`src/rtl/uart_rom_loader.sv`:
```
// Boot loader: receives an A5-synced image over 8N1 UART, writes 32-bit words to the
// instruction ROM and holds the CPU in reset until the XOR checksum verifies.
module uart_rom_loader #(
  parameter int          CLKS_PER_BIT = 434,
  parameter int          ROM_DEPTH    = 256,
  parameter logic [31:0] BASE_ADDR    = 32'h0
) (
  input  logic        clk,
  input  logic        rst,
  input  logic        load_en_i,
  input  logic        uart_rx_i,
  output logic        w_en_o,
  output logic [31:0] w_addr_o,
  output logic [31:0] w_data_o,
  output logic [3:0]  w_sel_o,
  output logic        cpu_hold_o,
  output logic        done_o,
  output logic        err_o
);

  // state    | meaning
  // L_IDLE   | waiting for sync byte A5 (or bypass when load_en_i = 0)
  // L_LEN0   | expecting word count low byte
  // L_LEN1   | expecting word count high byte, range check
  // L_DATA   | packing bytes into words, one ROM write per word
  // L_CSUM   | expecting XOR checksum byte
  // L_DONE   | image verified, core released; terminal until rst
  // L_ERR    | framing/length/checksum error; a new A5 restarts at L_LEN0

  localparam int CW = $clog2(CLKS_PER_BIT);
  localparam logic [CW-1:0] FULL_BIT = CW'(CLKS_PER_BIT - 1);
  localparam logic [CW-1:0] HALF_BIT = CW'(CLKS_PER_BIT / 2 - 1);

  typedef enum logic [1:0] {RX_IDLE, RX_START, RX_DATA, RX_STOP} rx_state_t;
  typedef enum logic [2:0] {L_IDLE, L_LEN0, L_LEN1, L_DATA, L_CSUM, L_DONE, L_ERR} ld_state_t;

  logic            rx_s1_q, rx_s2_q, rx_prev_q;
  rx_state_t       rx_state_q, rx_state_d;
  logic [CW-1:0]   baud_q, baud_d;
  logic [2:0]      bit_q, bit_d;
  logic [7:0]      shift_q, shift_d;
  logic            rx_valid, frame_err;

  ld_state_t       ld_q, ld_d;
  logic [15:0]     n_q, n_d, k_q, k_d;
  logic [1:0]      bidx_q, bidx_d;
  logic [23:0]     word_q, word_d;
  logic [7:0]      csum_q, csum_d;
  logic            w_en_q, w_en_d;
  logic [3:0]      w_sel_q, w_sel_d;
  logic [31:0]     w_addr_q, w_addr_d, w_data_q, w_data_d;

  always_ff @(posedge clk or posedge rst) begin
    if (rst) begin
      rx_s1_q    <= 1'b1;
      rx_s2_q    <= 1'b1;
      rx_prev_q  <= 1'b1;
      rx_state_q <= RX_IDLE;
      baud_q     <= '0;
      bit_q      <= '0;
      shift_q    <= '0;
      ld_q       <= L_IDLE;
      n_q        <= '0;
      k_q        <= '0;
      bidx_q     <= '0;
      word_q     <= '0;
      csum_q     <= '0;
      w_en_q     <= 1'b0;
      w_sel_q    <= 4'h0;
      w_addr_q   <= BASE_ADDR;
      w_data_q   <= '0;
    end else begin
      rx_s1_q    <= uart_rx_i;
      rx_s2_q    <= rx_s1_q;
      rx_prev_q  <= rx_s2_q;
      rx_state_q <= rx_state_d;
      baud_q     <= baud_d;
      bit_q      <= bit_d;
      shift_q    <= shift_d;
      ld_q       <= ld_d;
      n_q        <= n_d;
      k_q        <= k_d;
      bidx_q     <= bidx_d;
      word_q     <= word_d;
      csum_q     <= csum_d;
      w_en_q     <= w_en_d;
      w_sel_q    <= w_sel_d;
      w_addr_q   <= w_addr_d;
      w_data_q   <= w_data_d;
    end
  end

  // Baud timer is a down-counter; every sample point is its terminal count.
  always_comb begin
    rx_state_d = rx_state_q;
    baud_d     = baud_q;
    bit_d      = bit_q;
    shift_d    = shift_q;
    rx_valid   = 1'b0;
    frame_err  = 1'b0;
    case (rx_state_q)
      RX_IDLE: begin
        if (rx_prev_q && !rx_s2_q) begin
          rx_state_d = RX_START;
          baud_d     = HALF_BIT;
        end
      end
      RX_START: begin
        if (baud_q == '0) begin
          if (!rx_s2_q) begin
            rx_state_d = RX_DATA;
            baud_d     = FULL_BIT;
            bit_d      = 3'd0;
          end else begin
            rx_state_d = RX_IDLE;
          end
        end else begin
          baud_d = baud_q - CW'(1);
        end
      end
      RX_DATA: begin
        if (baud_q == '0) begin
          shift_d = {rx_s2_q, shift_q[7:1]};
          baud_d  = FULL_BIT;
          if (bit_q == 3'd7) rx_state_d = RX_STOP;
          else               bit_d      = bit_q + 3'd1;
        end else begin
          baud_d = baud_q - CW'(1);
        end
      end
      RX_STOP: begin
        if (baud_q == '0) begin
          rx_valid   = rx_s2_q;
          frame_err  = !rx_s2_q;
          rx_state_d = RX_IDLE;
        end else begin
          baud_d = baud_q - CW'(1);
        end
      end
      default: rx_state_d = RX_IDLE;
    endcase
  end

  always_comb begin
    ld_d     = ld_q;
    n_d      = n_q;
    k_d      = k_q;
    bidx_d   = bidx_q;
    word_d   = word_q;
    csum_d   = csum_q;
    w_en_d   = 1'b0;
    w_sel_d  = 4'h0;
    w_addr_d = w_addr_q;
    w_data_d = w_data_q;
    case (ld_q)
      L_IDLE: begin
        if (!load_en_i) begin
          ld_d = L_DONE;
        end else if (rx_valid && shift_q == 8'hA5) begin
          ld_d   = L_LEN0;
          csum_d = 8'h00;
        end
      end
      L_LEN0: begin
        if (rx_valid) begin
          n_d    = {8'h00, shift_q};
          csum_d = csum_q ^ shift_q;
          ld_d   = L_LEN1;
        end
      end
      L_LEN1: begin
        if (rx_valid) begin
          n_d    = {shift_q, n_q[7:0]};
          csum_d = csum_q ^ shift_q;
          k_d    = 16'd0;
          bidx_d = 2'd0;
          if (n_d > 16'(ROM_DEPTH)) ld_d = L_ERR;
          else if (n_d == 16'd0)    ld_d = L_CSUM;
          else                      ld_d = L_DATA;
        end
      end
      L_DATA: begin
        if (rx_valid) begin
          csum_d = csum_q ^ shift_q;
          bidx_d = bidx_q + 2'd1;
          case (bidx_q)
            2'd0: word_d[7:0]   = shift_q;
            2'd1: word_d[15:8]  = shift_q;
            2'd2: word_d[23:16] = shift_q;
            default: begin
              w_en_d   = 1'b1;
              w_sel_d  = 4'hF;
              w_data_d = {shift_q, word_q};
              w_addr_d = BASE_ADDR + {14'b0, k_q, 2'b00};
              k_d      = k_q + 16'd1;
              if (k_q + 16'd1 == n_q) ld_d = L_CSUM;
            end
          endcase
        end
      end
      L_CSUM: begin
        if (rx_valid) ld_d = (shift_q == csum_q) ? L_DONE : L_ERR;
      end
      L_ERR: begin
        if (rx_valid && shift_q == 8'hA5) begin
          ld_d   = L_LEN0;
          csum_d = 8'h00;
        end
      end
      L_DONE:  ld_d = L_DONE;
      default: ld_d = L_IDLE;
    endcase
    if (frame_err && (ld_q inside {L_LEN0, L_LEN1, L_DATA, L_CSUM})) ld_d = L_ERR;
  end

  assign w_en_o     = w_en_q;
  assign w_sel_o    = w_sel_q;
  assign w_addr_o   = w_addr_q;
  assign w_data_o   = w_data_q;
  assign cpu_hold_o = (ld_q != L_DONE);
  assign done_o     = (ld_q == L_DONE);
  assign err_o      = (ld_q == L_ERR);

endmodule
```
`config.mk`:
```
export PLATFORM = asap7
export DESIGN_NAME = uart_rom_loader
export DESIGN_NICKNAME = d
export VERILOG_FILES = /design/src/rtl/uart_rom_loader.sv
export SDC_FILE = /design/constraint.sdc
export NUM_CORES = 1
export LEC_CHECK = 0
export ABC_AREA = 1
export BUFFER_PORTS_ARGS = -buffer_cell BUFx2_ASAP7_75t_R
export CAP_MARGIN = 20
export CELL_PAD_IN_SITES_DETAIL_PLACEMENT = 0
export CELL_PAD_IN_SITES_GLOBAL_PLACEMENT = 1
export CORE_MARGIN = 1.2
export CORE_UTILIZATION = 53
export CORNER = BC
export DETAILED_ROUTE_END_ITERATION = 16
export PLACE_DENSITY_LB_ADDON = 0.1
export SYNTH_ARGS = -nofsm -noshare
export SYNTH_HDL_FRONTEND = slang
export SYNTH_SLANG_ARGS = --single-unit
export TNS_END_PERCENT = 1
```
`constraint.sdc`:
```
# times in ps, capacitances in fF
create_clock -name clk -period 740 [get_ports clk]
set_clock_uncertainty 20 [all_clocks]
set_input_delay 37 -clock clk [delete_from_list [all_inputs] [get_ports clk]]
set_output_delay 37 -clock clk [all_outputs]
set_load 3 [all_outputs]
```
==> metrics.csv, run 1 <==
metric,value,unit
outcome,"finished, final reports clean",
CTS resizes,0,
post-synthesis cell type count,35,
Crit path depth,11,
drt total wl,2050,um
Post-Syn Area per Cell,0.139,um2
first-pass GRT wire length,3350,um
Post-DRT Antenna Nets,0,
Final #Nets,1031,
sequential fraction of the synthesis area,47.0,%
CP Max Fanout,49,
RSZ-0062 raised after global routing,no,
fraction of registers with async set/reset,100,%
"Slew Viols, Final",0,
VDD IR max,1920,uV
Adder-Cell Fraction of Synth Area,0,%
Tightest Hold Check Type,in -> async,
CP arrival,420,ps
CP Cell Sequence,AND2x4 > AND3x4 > NAND3x2 > NOR3x2 > NAND3x2 > INVx4 > NAND2x2 > INVx4 > AND3x2 > NOR2x1 > AOI21x1,
Global Route Usage Sum,8.66,%
FILL cells,1194,
Place WS,360,ps
Num CTS Buffers,17,
H-tree levels,4,
Finish-stage setup viols,0,
Tot Pwr,0.000577,W
fin util,62.0,%
worst-case clock buffer depth,2,
Pleak,64.5,nW
die height,17.2,um
largest net degree at the start of global routing,54,
IO Count,76,
Simple-Gate Fraction of Synth Area,23.3,%
Hold Buf Count CTS,10,
Mapped Cells,832,
power density cells,4350,nW/um2
post-CTS setup buffers,0,
Routability Congestion,0.553,
Max Freq,2540,MHz
xor/xnor cell area share of the yosys netlist,4.03,%
first-iteration detailed-routing DRC count,119,
GRT overflow,0,
fraction of layout cells with a size suffix above 1,16.6,%
die area,294,um2
worst-skew pair later-pin latency,63,ps
IO buf count,59,
Mapped Area,115,um2
clock root buffer,BUFx4,
Inserted Diodes,0,
drt wl/cell,1.79,um
Compound-Gate Fraction of Synth Area,16.3,%
Initial DRT Pass Iterations,4,
critical path's slowest cell,AND3x2,
row count,54,
Buf/Inv on CP,2,
DP HPWL,1460,um
Reg2Reg Depth,11,
CP peak stage delay,89,ps
clk slew on worst S/H paths,14,ps
Area growth syn-to-layout,15.1,%
post-DR vias/cell,6.41,
TritonCTS clock tree,done,
clk sinks,143,
vias in the first global route,6652,
via count,7363,
Setup Crit Path Kind,reg -> reg,
Max-slew headroom,32.9,%
commonest register cell after synthesis,DFFASRHQNx1,
die width,17.2,um
synth warn,1,
core area,214,um2
final hold violations,0,
CP required,766,ps
min cycle time layout,394,ps
Residual DRC,0,
Worst Setup Start Kind,flip-flop,
top cell family by delay on the critical path,simple AND/OR/NAND/NOR gates,
Final Cycle Share,53.3,%
PnR worst setup slack,346,ps
main combinational cell family by area after synthesis,simple AND/OR/NAND/NOR gates,
max-cap viol count,0,
Tightest Pin Transition,215,ps
Worst Setup End Kind,flip-flop,
initial core utilization,53.9,%
setup TNS,0,ps
"FF+latch count, synth",143,
[stage by stage]
stage,area [um2],instances,hold slack [ps]
after CTS,133,1148,8.74
after detailed placement,126,1106,12.0
final,133,1148,8.29
after floorplan,122,989,7.03
after global placement,125,1105,12.3
after global routing,133,1148,8.70
[flip-flops by register name, summed over array words and instances (netlist names)]
| signal | flops |
|---|---|
| word_q | 24 |
| rx_state_q | 2 |
| baud_q | 9 |
| n_q | 16 |
| w_addr_o | 16 |
| ld_q | 3 |
| bit_q | 3 |
| csum_q | 8 |
| bidx_q | 2 |
| rx_prev_q | 1 |
| w_sel_o | 1 |
| rx_s1_q | 1 |
| k_q | 16 |
| w_data_o | 32 |
| shift_q | 8 |
| rx_s2_q | 1 |
[layout make-up]
| cell class | instances | area [um2] | share of cell area [%] |
|---|---|---|---|
| tie | 159 | 6.95 | 5.24 |
| multi-input combinational | 495 | 50.3 | 37.9 |
| tap | 108 | 3.15 | 2.37 |
| sequential | 143 | 54.2 | 40.8 |
| inverter | 140 | 6.24 | 4.70 |
| clock inverter | 13 | 2.61 | 1.97 |
| clock buffer | 19 | 3.78 | 2.85 |
| timing repair buffer | 71 | 5.44 | 4.10 |
[Yosys cell counts (2+ instances only)]
cell         number  area share [%]
OA21x2            7            0.62
AND2x2           18             1.4
BUFx12f           2            0.46
NOR2x1          147              11
NAND2x1          36             2.7
BUFx3            10            0.76
NAND2x2           3            0.38
NOR2x2            2            0.25
BUFx4f            3            0.30
NAND3x1           7            0.97
AND3x1           34             2.6
NAND3x2           2            0.51
AO22x1            8            0.91
AND4x1            6            0.53
AOI21x1          40             4.0
AND5x1           10             1.0
XOR2x2           19             2.6
AO21x1          110             8.3
NOR3x1            8             1.1
OAI21x1          20             2.0
INVx1           138             5.2
BUFx2            36             2.3
XNOR2x2          10             1.4
OA211x2           2            0.20
DFFASRHQNx1     143              47
INVx4             2            0.15
[power breakdown]
| group | switching, W | internal [W] | leakage [nW] |
|---|---|---|---|
| clock network | 0.000138 | 0.000157 | 4.72 |
| registers | 0.0000114 | 0.000181 | 14.5 |
| logic | 0.0000514 | 0.0000384 | 45.3 |
| total | 0.000201 | 0.000377 | 64.5 |
[placed cells by master, fill, tap and decap left out, types with 3 or more instances in the layout]
cell and n:
NOR2x1 147, DFFASRHQNx1 143, TIEHIx1 143, INVx1 137, AO21x1 110, BUFx2 69
AOI21x1 40, NAND2x1 36, AND3x1 33, OAI21x1 20, XOR2x2 19, AND2x2 18
TIELOx1 16, BUFx10 16, AND5x1 10, XNOR2x2 10, NOR3x1 8, AO22x1 8
OA21x2 7, NAND3x1 7, AND4x1 6, INVx4 4, CKINVDCx5p33 4, INVx5 4
NAND2x2 3
[metal layers]
layer	vias up	global-route usage (%)	routed length (um)
M3	343	17.0	1010
M4	59	1.77	127
M2	4123	21.5	868
M5	0	2.11	48
M6	0	0	0
M1	2838	-	-
M7	-	0	0
[final timing paths]
kind | from | end | slack (ps)
worst max-delay path | baud_q[0]$_DFFE_PP0P_ | w_data_o[11]$_DFFE_PP0P_ | 346
worst min-delay path | rst | baud_q[8]$_DFFE_PP0P_ | 8
worst max register to register | baud_q[0]$_DFFE_PP0P_ | w_data_o[11]$_DFFE_PP0P_ | 346
worst min register to register | rx_s1_q$_DFF_PP1_ | rx_s2_q$_DFF_PP1_ | 13
max in group asynchronous | rst | n_q[9]$_DFFE_PP0P_ | 541
min in group clk | load_en_i | csum_q[6]$_DFFE_PP0P_ | 10
[worst reg2reg max path, stage by stage, from the launching register on]
cell	delay [ps]
DFFASRHQNx1	52
AND2x4	21
AND3x4	23
NAND3x2	11
NOR3x2	20
NAND3x2	23
INVx4	23
NAND2x2	12
INVx4	13
AND3x2	89
NOR2x1	55
AOI21x1	15
[cell families after synthesis]
logic type / count (synthesis)
compound gates: 188
xor+xnor: 29
buf+inv: 192
other cells: 2
flops: 143
simple gates: 278
(Power assumes the default switching activity.)
==> run 2: changes to the inputs <==
--- a/config.mk
+++ b/config.mk
@@ -11,7 +11,7 @@
 export CELL_PAD_IN_SITES_DETAIL_PLACEMENT = 0
 export CELL_PAD_IN_SITES_GLOBAL_PLACEMENT = 1
 export CORE_MARGIN = 1.2
-export CORE_UTILIZATION = 53
+export CORE_UTILIZATION = 44
 export CORNER = BC
 export DETAILED_ROUTE_END_ITERATION = 16
 export PLACE_DENSITY_LB_ADDON = 0.1
==> constraint.sdc (replaced) <==
# times in ps, capacitances in fF
create_clock -name clk -period 350 [get_ports clk]
set_clock_uncertainty 20 [all_clocks]
set_input_delay 17.5 -clock clk [delete_from_list [all_inputs] [get_ports clk]]
set_output_delay 17.5 -clock clk [all_outputs]
set_load 3 [all_outputs]
==> run 2 against run 1 <==
Sequential share of layout area decreased by 0.77 points. Worst hold slack worse by 5.3 ps. Die area rose by 17%. Critical endpoint is now w_addr_o[2]$_DFFE_PP0P_. Largest cell class unchanged.
==> metrics.csv, run 2 (synthesis gave the netlist of run 1 again) <==
metric,value,unit,change
first-iteration detailed-routing DRC count,135,,was 119
Tightest Hold Check Type,in -> reg,,was in -> async
CP Max Fanout,20,,was 49
Hold Path Depth,7,,
Area after DPL,127,um2,was 126 um2
drt total wl,2150,um,was 2050 um
hold path endpoint,csum_q[6]$_DFFE_PP0P_,,
worst r2r src,baud_q[1]$_DFFE_PP0P_,,was baud_q[0]$_DFFE_PP0P_
RSZ-0062 raised after global routing,no,,unchanged
fraction of layout cells with a size suffix above 1,17.9,%,was 16.6%
PnR worst setup slack,29.2,ps,was 346 ps
Area growth syn-to-layout,17.3,%,was 15.1%
min cycle time layout,321,ps,was 394 ps
initial core utilization,44.9,%,was 53.9%
"Slew Viols, Final",0,,unchanged
hold path start,load_en_i,,
clk sinks,143,,unchanged
outcome,"finished, final reports clean",,unchanged
H-tree levels,4,,unchanged
Reg2Reg Depth,11,,unchanged
first-pass GRT wire length,3460,um,was 3350 um
TritonCTS clock tree,done,,unchanged
die height,18.6,um,was 17.2 um
CP required,378,ps,was 766 ps
drt wl/cell,1.83,um,was 1.79 um
Initial DRT Pass Iterations,4,,unchanged
Worst Setup Start Kind,flip-flop,,unchanged
power density cells,9100,nW/um2,was 4350 nW/um2
Place WS,37.1,ps,was 360 ps
largest net degree at the start of global routing,54,,unchanged
max-cap viol count,0,,unchanged
VDD IR max,3550,uV,was 1920 uV
Finish-stage setup viols,0,,unchanged
worst-skew pair later-pin latency,63,ps,about the same
post-CTS setup buffers,0,,unchanged
CP arrival,349,ps,was 420 ps
Global Route Usage Sum,7.78,%,was 8.66%
Final Cycle Share,91.7,%,was 53.3%
Tightest Pin Transition,193,ps,was 215 ps
fin util,52.6,%,was 62.0%
clock root buffer,BUFx4,,unchanged
post-DR vias/cell,6.20,,was 6.41
die area,346,um2,was 294 um2
post-route design area,135,um2,was 133 um2
Final #Nets,1047,,was 1031
Max-slew headroom,39.5,%,was 32.9%
Worst R2R End,w_addr_o[2]$_DFFE_PP0P_,,was w_data_o[11]$_DFFE_PP0P_
"commonest non-fill, non-tap cell in the layout",NOR2x1,,unchanged
Inserted Diodes,0,,unchanged
DP HPWL,1530,um,was 1460 um
Residual DRC,0,,unchanged
Setup Crit Path Kind,reg -> reg,,unchanged
row count,59,,was 54
Min Hold Slack,3.02,ps,was 8.29 ps
core area,257,um2,was 214 um2
Pleak,66.2,nW,was 64.5 nW
GRT overflow,0,,unchanged
"commonest non-fill, non-tap cells in the layout","NOR2x1 (147), DFFASRHQNx1 (143), TIEHIx1 (143)",,unchanged
final hold violations,0,,unchanged
worst-case clock buffer depth,2,,unchanged
Routability Congestion,0.539,,was 0.553
max reg flops,32,,unchanged
Max Freq,3120,MHz,was 2540 MHz
Num CTS Buffers,17,,unchanged
IO Count,76,,unchanged
via count,7282,,was 7363
vias in the first global route,6641,,was 6652
IO buf count,59,,unchanged
reg2reg setup slack,29,ps,was 346 ps
Worst Setup End Kind,flip-flop,,unchanged
die width,18.6,um,was 17.2 um
clk slew on worst S/H paths,14,ps,about the same
setup TNS,0,ps,unchanged
Post-DRT Antenna Nets,0,,unchanged
-- run 2: final cells by class --
cell class | count | area (um2)
Inverter | 140 | 6.24
Multi-Input combinational cell | 495 | 50.3
Tie cell | 159 | 6.95
Clock buffer | 17 | 3.37
Clock inverter | 15 | 3.91
Fill cell | 1394 | 122
Tap cell | 118 | 3.44
Timing Repair Buffer | 87 | 6.82
Sequential cell | 143 | 54.2
-- run 2: through the flow --
step                      std cells  total power (W)
final                          1174          0.00123
after global routing           1174          0.00127
after CTS                      1174          0.00124
after detailed placement       1127         0.000603
after global placement         1127         0.000603
after floorplan                 989         0.000593
-- run 2: worst max path at each step --
stage	startpoint	to	slack, ps
4_1_cts	baud_q[1]$_DFFE_PP0P_	w_addr_o[2]$_DFFE_PP0P_	35
3_3_place_gp	baud_q[1]$_DFFE_PP0P_	w_addr_o[2]$_DFFE_PP0P_	41
5_1_grt	baud_q[1]$_DFFE_PP0P_	w_addr_o[2]$_DFFE_PP0P_	18
2_1_floorplan	baud_q[1]$_DFFE_PP0P_	w_data_o[10]$_DFFE_PP0P_	63
3_5_place_dp	baud_q[1]$_DFFE_PP0P_	w_addr_o[4]$_DFFE_PP0P_	37
6_report	baud_q[1]$_DFFE_PP0P_	w_addr_o[2]$_DFFE_PP0P_	29
-- run 2: critical path, stage by stage (launching register included) --
cell and delay [ps]:
DFFASRHQNx1 53, AND2x4 23, AND3x4 20, NAND3x2 13
NOR3x2 21, NAND3x2 18, BUFx3 24, NOR2x1 16
AND2x2 34, BUFx6f 24, NOR2x1 11, AO21x1 13
-- run 2: where the power goes --
part	switching (W)	total [W]	internal, W
logic	0.000108	0.000190	0.0000815
clock network	0.000321	0.000634	0.000313
registers	0.0000241	0.000407	0.000383
total	0.000453	0.00123	0.000777
-- run 2: repair_timing --
item	in CTS	in global routing
setup endpoints to repair	0	0
resized for setup	0	0
hold buffers	15	0
endpoints found under the hold margin	57	0
-- run 2: layer usage --
layer | track usage (%) | up-vias | routed length (um)
M3 | 15.3 | 278 | 1040
M5 | 2.01 | 0 | 52
M1 | - | 2870 | -
M4 | 1.60 | 61 | 120
M7 | 0 | - | 0
M6 | 0 | 0 | 0
M2 | 19.3 | 4073 | 939
==> run 3: changes to the inputs <==
--- a/config.mk
+++ b/config.mk
@@ -11,8 +11,9 @@
 export CELL_PAD_IN_SITES_DETAIL_PLACEMENT = 0
 export CELL_PAD_IN_SITES_GLOBAL_PLACEMENT = 1
 export CORE_MARGIN = 1.2
-export CORE_UTILIZATION = 44
+export CORE_UTILIZATION = 45
 export CORNER = BC
+export CTS_BUF_LIST = BUFx2_ASAP7_75t_R
 export DETAILED_ROUTE_END_ITERATION = 16
 export PLACE_DENSITY_LB_ADDON = 0.1
 export SYNTH_ARGS = -nofsm -noshare
==> run 3 against run 2 <==
Setup slack got worse by 16 ps. Non-clock buffer count rose by 2. Power fell by 19%. Utilization rose by 0.60 points. Sequential share of layout area rose by 0.77 points. Worst hold slack improved by 4.3 ps. Flip-flop and latch count did not move. Sequential power barely moved. Design area fell by 1.9%. Via count rose by 1.4%. Combinational power barely moved.
==> metrics.csv, run 3 (synthesis gave the netlist of run 1 again) <==
metric,value,unit,change
Worst Setup End Kind,flip-flop,,unchanged
Area after DPL,127,um2,about the same
post-route design area,133,um2,was 135 um2
H-tree levels,4,,unchanged
Tightest Hold Check Type,in -> async,,was in -> reg
setup TNS,0,ps,unchanged
clk slew on worst S/H paths,36,ps,was 14 ps
outcome,"finished, final reports clean",,unchanged
Max-slew headroom,54.5,%,was 39.5%
reg2reg setup slack,14,ps,was 29 ps
CTS resizes,0,,unchanged
Finish-stage setup viols,0,,unchanged
max-cap viol count,0,,unchanged
initial core utilization,46.2,%,was 44.9%
Inserted Diodes,0,,unchanged
CP required,379,ps,was 378 ps
fin util,53.2,%,was 52.6%
first-pass GRT wire length,3470,um,was 3460 um
CP peak stage delay,59,ps,was 53 ps
post-DR vias/cell,6.29,,was 6.20
Pleak,63.8,nW,was 66.2 nW
TritonCTS clock tree,done,,unchanged
die width,18.4,um,was 18.6 um
clock root buffer,BUFx2,,was BUFx4
worst-skew pair later-pin latency,64,ps,was 63 ps
DP HPWL,1510,um,was 1530 um
Place WS,42.3,ps,was 37.1 ps
IO Count,76,,unchanged
Global Route Usage Sum,7.80,%,was 7.78%
Routability Congestion,0.536,,was 0.539
Final #Nets,1049,,was 1047
VDD IR max,2560,uV,was 3550 uV
vias in the first global route,6886,,was 6641
final hold violations,0,,unchanged
CP Cell Sequence,AND2x4 > AND3x4 > NAND3x2 > NOR3x2 > NAND3x2 > BUFx3 > NOR2x1 > AND2x2 > BUFx6f > NOR2x1 > AO21x1,,unchanged
CP arrival,365,ps,was 349 ps
Max Freq,2970,MHz,was 3120 MHz
die height,18.4,um,was 18.6 um
core area,249,um2,was 257 um2
Worst Setup Start Kind,flip-flop,,unchanged
Initial DRT Pass Iterations,3,,was 4
Final Cycle Share,96.1,%,was 91.7%
RSZ-0062 raised after global routing,no,,unchanged
GRT overflow,0,,unchanged
"commonest non-fill, non-tap cell in the layout",NOR2x1,,unchanged
final cell count without fillers,1174,,unchanged
fraction of layout cells with a size suffix above 1,18.1,%,was 17.9%
placed cells,1126,,was 1127
via count,7387,,was 7282
first-iteration detailed-routing DRC count,127,,was 135
post-CTS setup buffers,0,,unchanged
Tightest Pin Transition,146,ps,was 193 ps
CP Max Fanout,48,,was 20
largest net degree at the start of global routing,49,,was 54
IO buf count,59,,unchanged
drt wl/cell,1.81,um,was 1.83 um
Residual DRC,0,,unchanged
row count,58,,was 59
critical path's slowest cell,DFFASRHQNx1,,unchanged
max reg flops,32,,unchanged
die area,339,um2,was 346 um2
min cycle time layout,336,ps,was 321 ps
power density cells,7490,nW/um2,was 9100 nW/um2
"Slew Viols, Final",0,,unchanged
Num CTS Buffers,17,,unchanged
"commonest non-fill, non-tap cells in the layout","NOR2x1 (147), DFFASRHQNx1 (143), TIEHIx1 (143)",,unchanged
worst-case clock buffer depth,2,,unchanged
Setup Crit Path Kind,reg -> reg,,unchanged
Post-DRT Antenna Nets,0,,unchanged
clk sinks,143,,unchanged
drt total wl,2130,um,was 2150 um
Area growth syn-to-layout,15.1,%,was 17.3%
PnR worst setup slack,13.5,ps,was 29.2 ps
-- run 3: area by class of cell --
class | instances | area (um2)
sequential | 143 | 54.2
tap | 116 | 3.38
multi-input combinational | 495 | 50.3
timing repair buffer | 89 | 7.04
inverter | 140 | 6.24
fill | 1378 | 117
clock inverter | 15 | 3.31
tie | 159 | 6.95
clock buffer | 17 | 1.24
-- run 3: power by group --
part / total (W) / internal (W) / switching (W)
Clock: 0.000399 / 0.000112 / 0.000287
Sequential: 0.000404 / 0.000380 / 0.0000243
Combinational: 0.000190 / 0.0000821 / 0.000108
Total: 0.000994 / 0.000574 / 0.000420
-- run 3: critical path: cells and delay by family (launching register included) --
kind	cells	cell delay, ps
compound gates	1	15
buf+inv	2	42
flops	1	59
simple gates	8	148
-- run 3: path summary, 6_finish.rpt --
check,from,end,cells after the start
worst min-delay path,rst,k_q[4]$_DFFE_PP0P_,7
min in group clk,load_en_i,ld_q[0]$_DFFE_PP0P_,9
worst min register to register,rx_s1_q$_DFF_PP1_,rx_s2_q$_DFF_PP1_,1
max in group asynchronous,rst,n_q[1]$_DFFE_PP0P_,8
worst max-delay path,baud_q[1]$_DFFE_PP0P_,w_addr_o[2]$_DFFE_PP0P_,11
worst max register to register,baud_q[1]$_DFFE_PP0P_,w_addr_o[2]$_DFFE_PP0P_,11
-- run 3: metrics by stage --
| step | total power (W) | hold WS (ps) |
|---|---|---|
| 2_1_floorplan | 0.000593 | -12.5 |
| 3_3_place_gp | 0.000603 | -1.21 |
| 3_5_place_dp | 0.000603 | -1.30 |
| 4_1_cts | 0.00100 | 3.35 |
| 5_1_grt | 0.00104 | 5.27 |
| 6_report | 0.000994 | 7.31 |
-- run 3: timing repair --
action                                  CTS  global route
hold buffers                             16             0
hold endpoints to repair                 69             0
endpoints found under the setup margin    0             0
-- run 3: layer usage --
metal	track usage [%]	wire length, um	vias up
M3	14.9	997	294
M4	1.66	113	60
M5	1.99	52	0
M2	19.8	961	4159
M7	0	0	-
M6	0	0	0
M1	-	-	2874
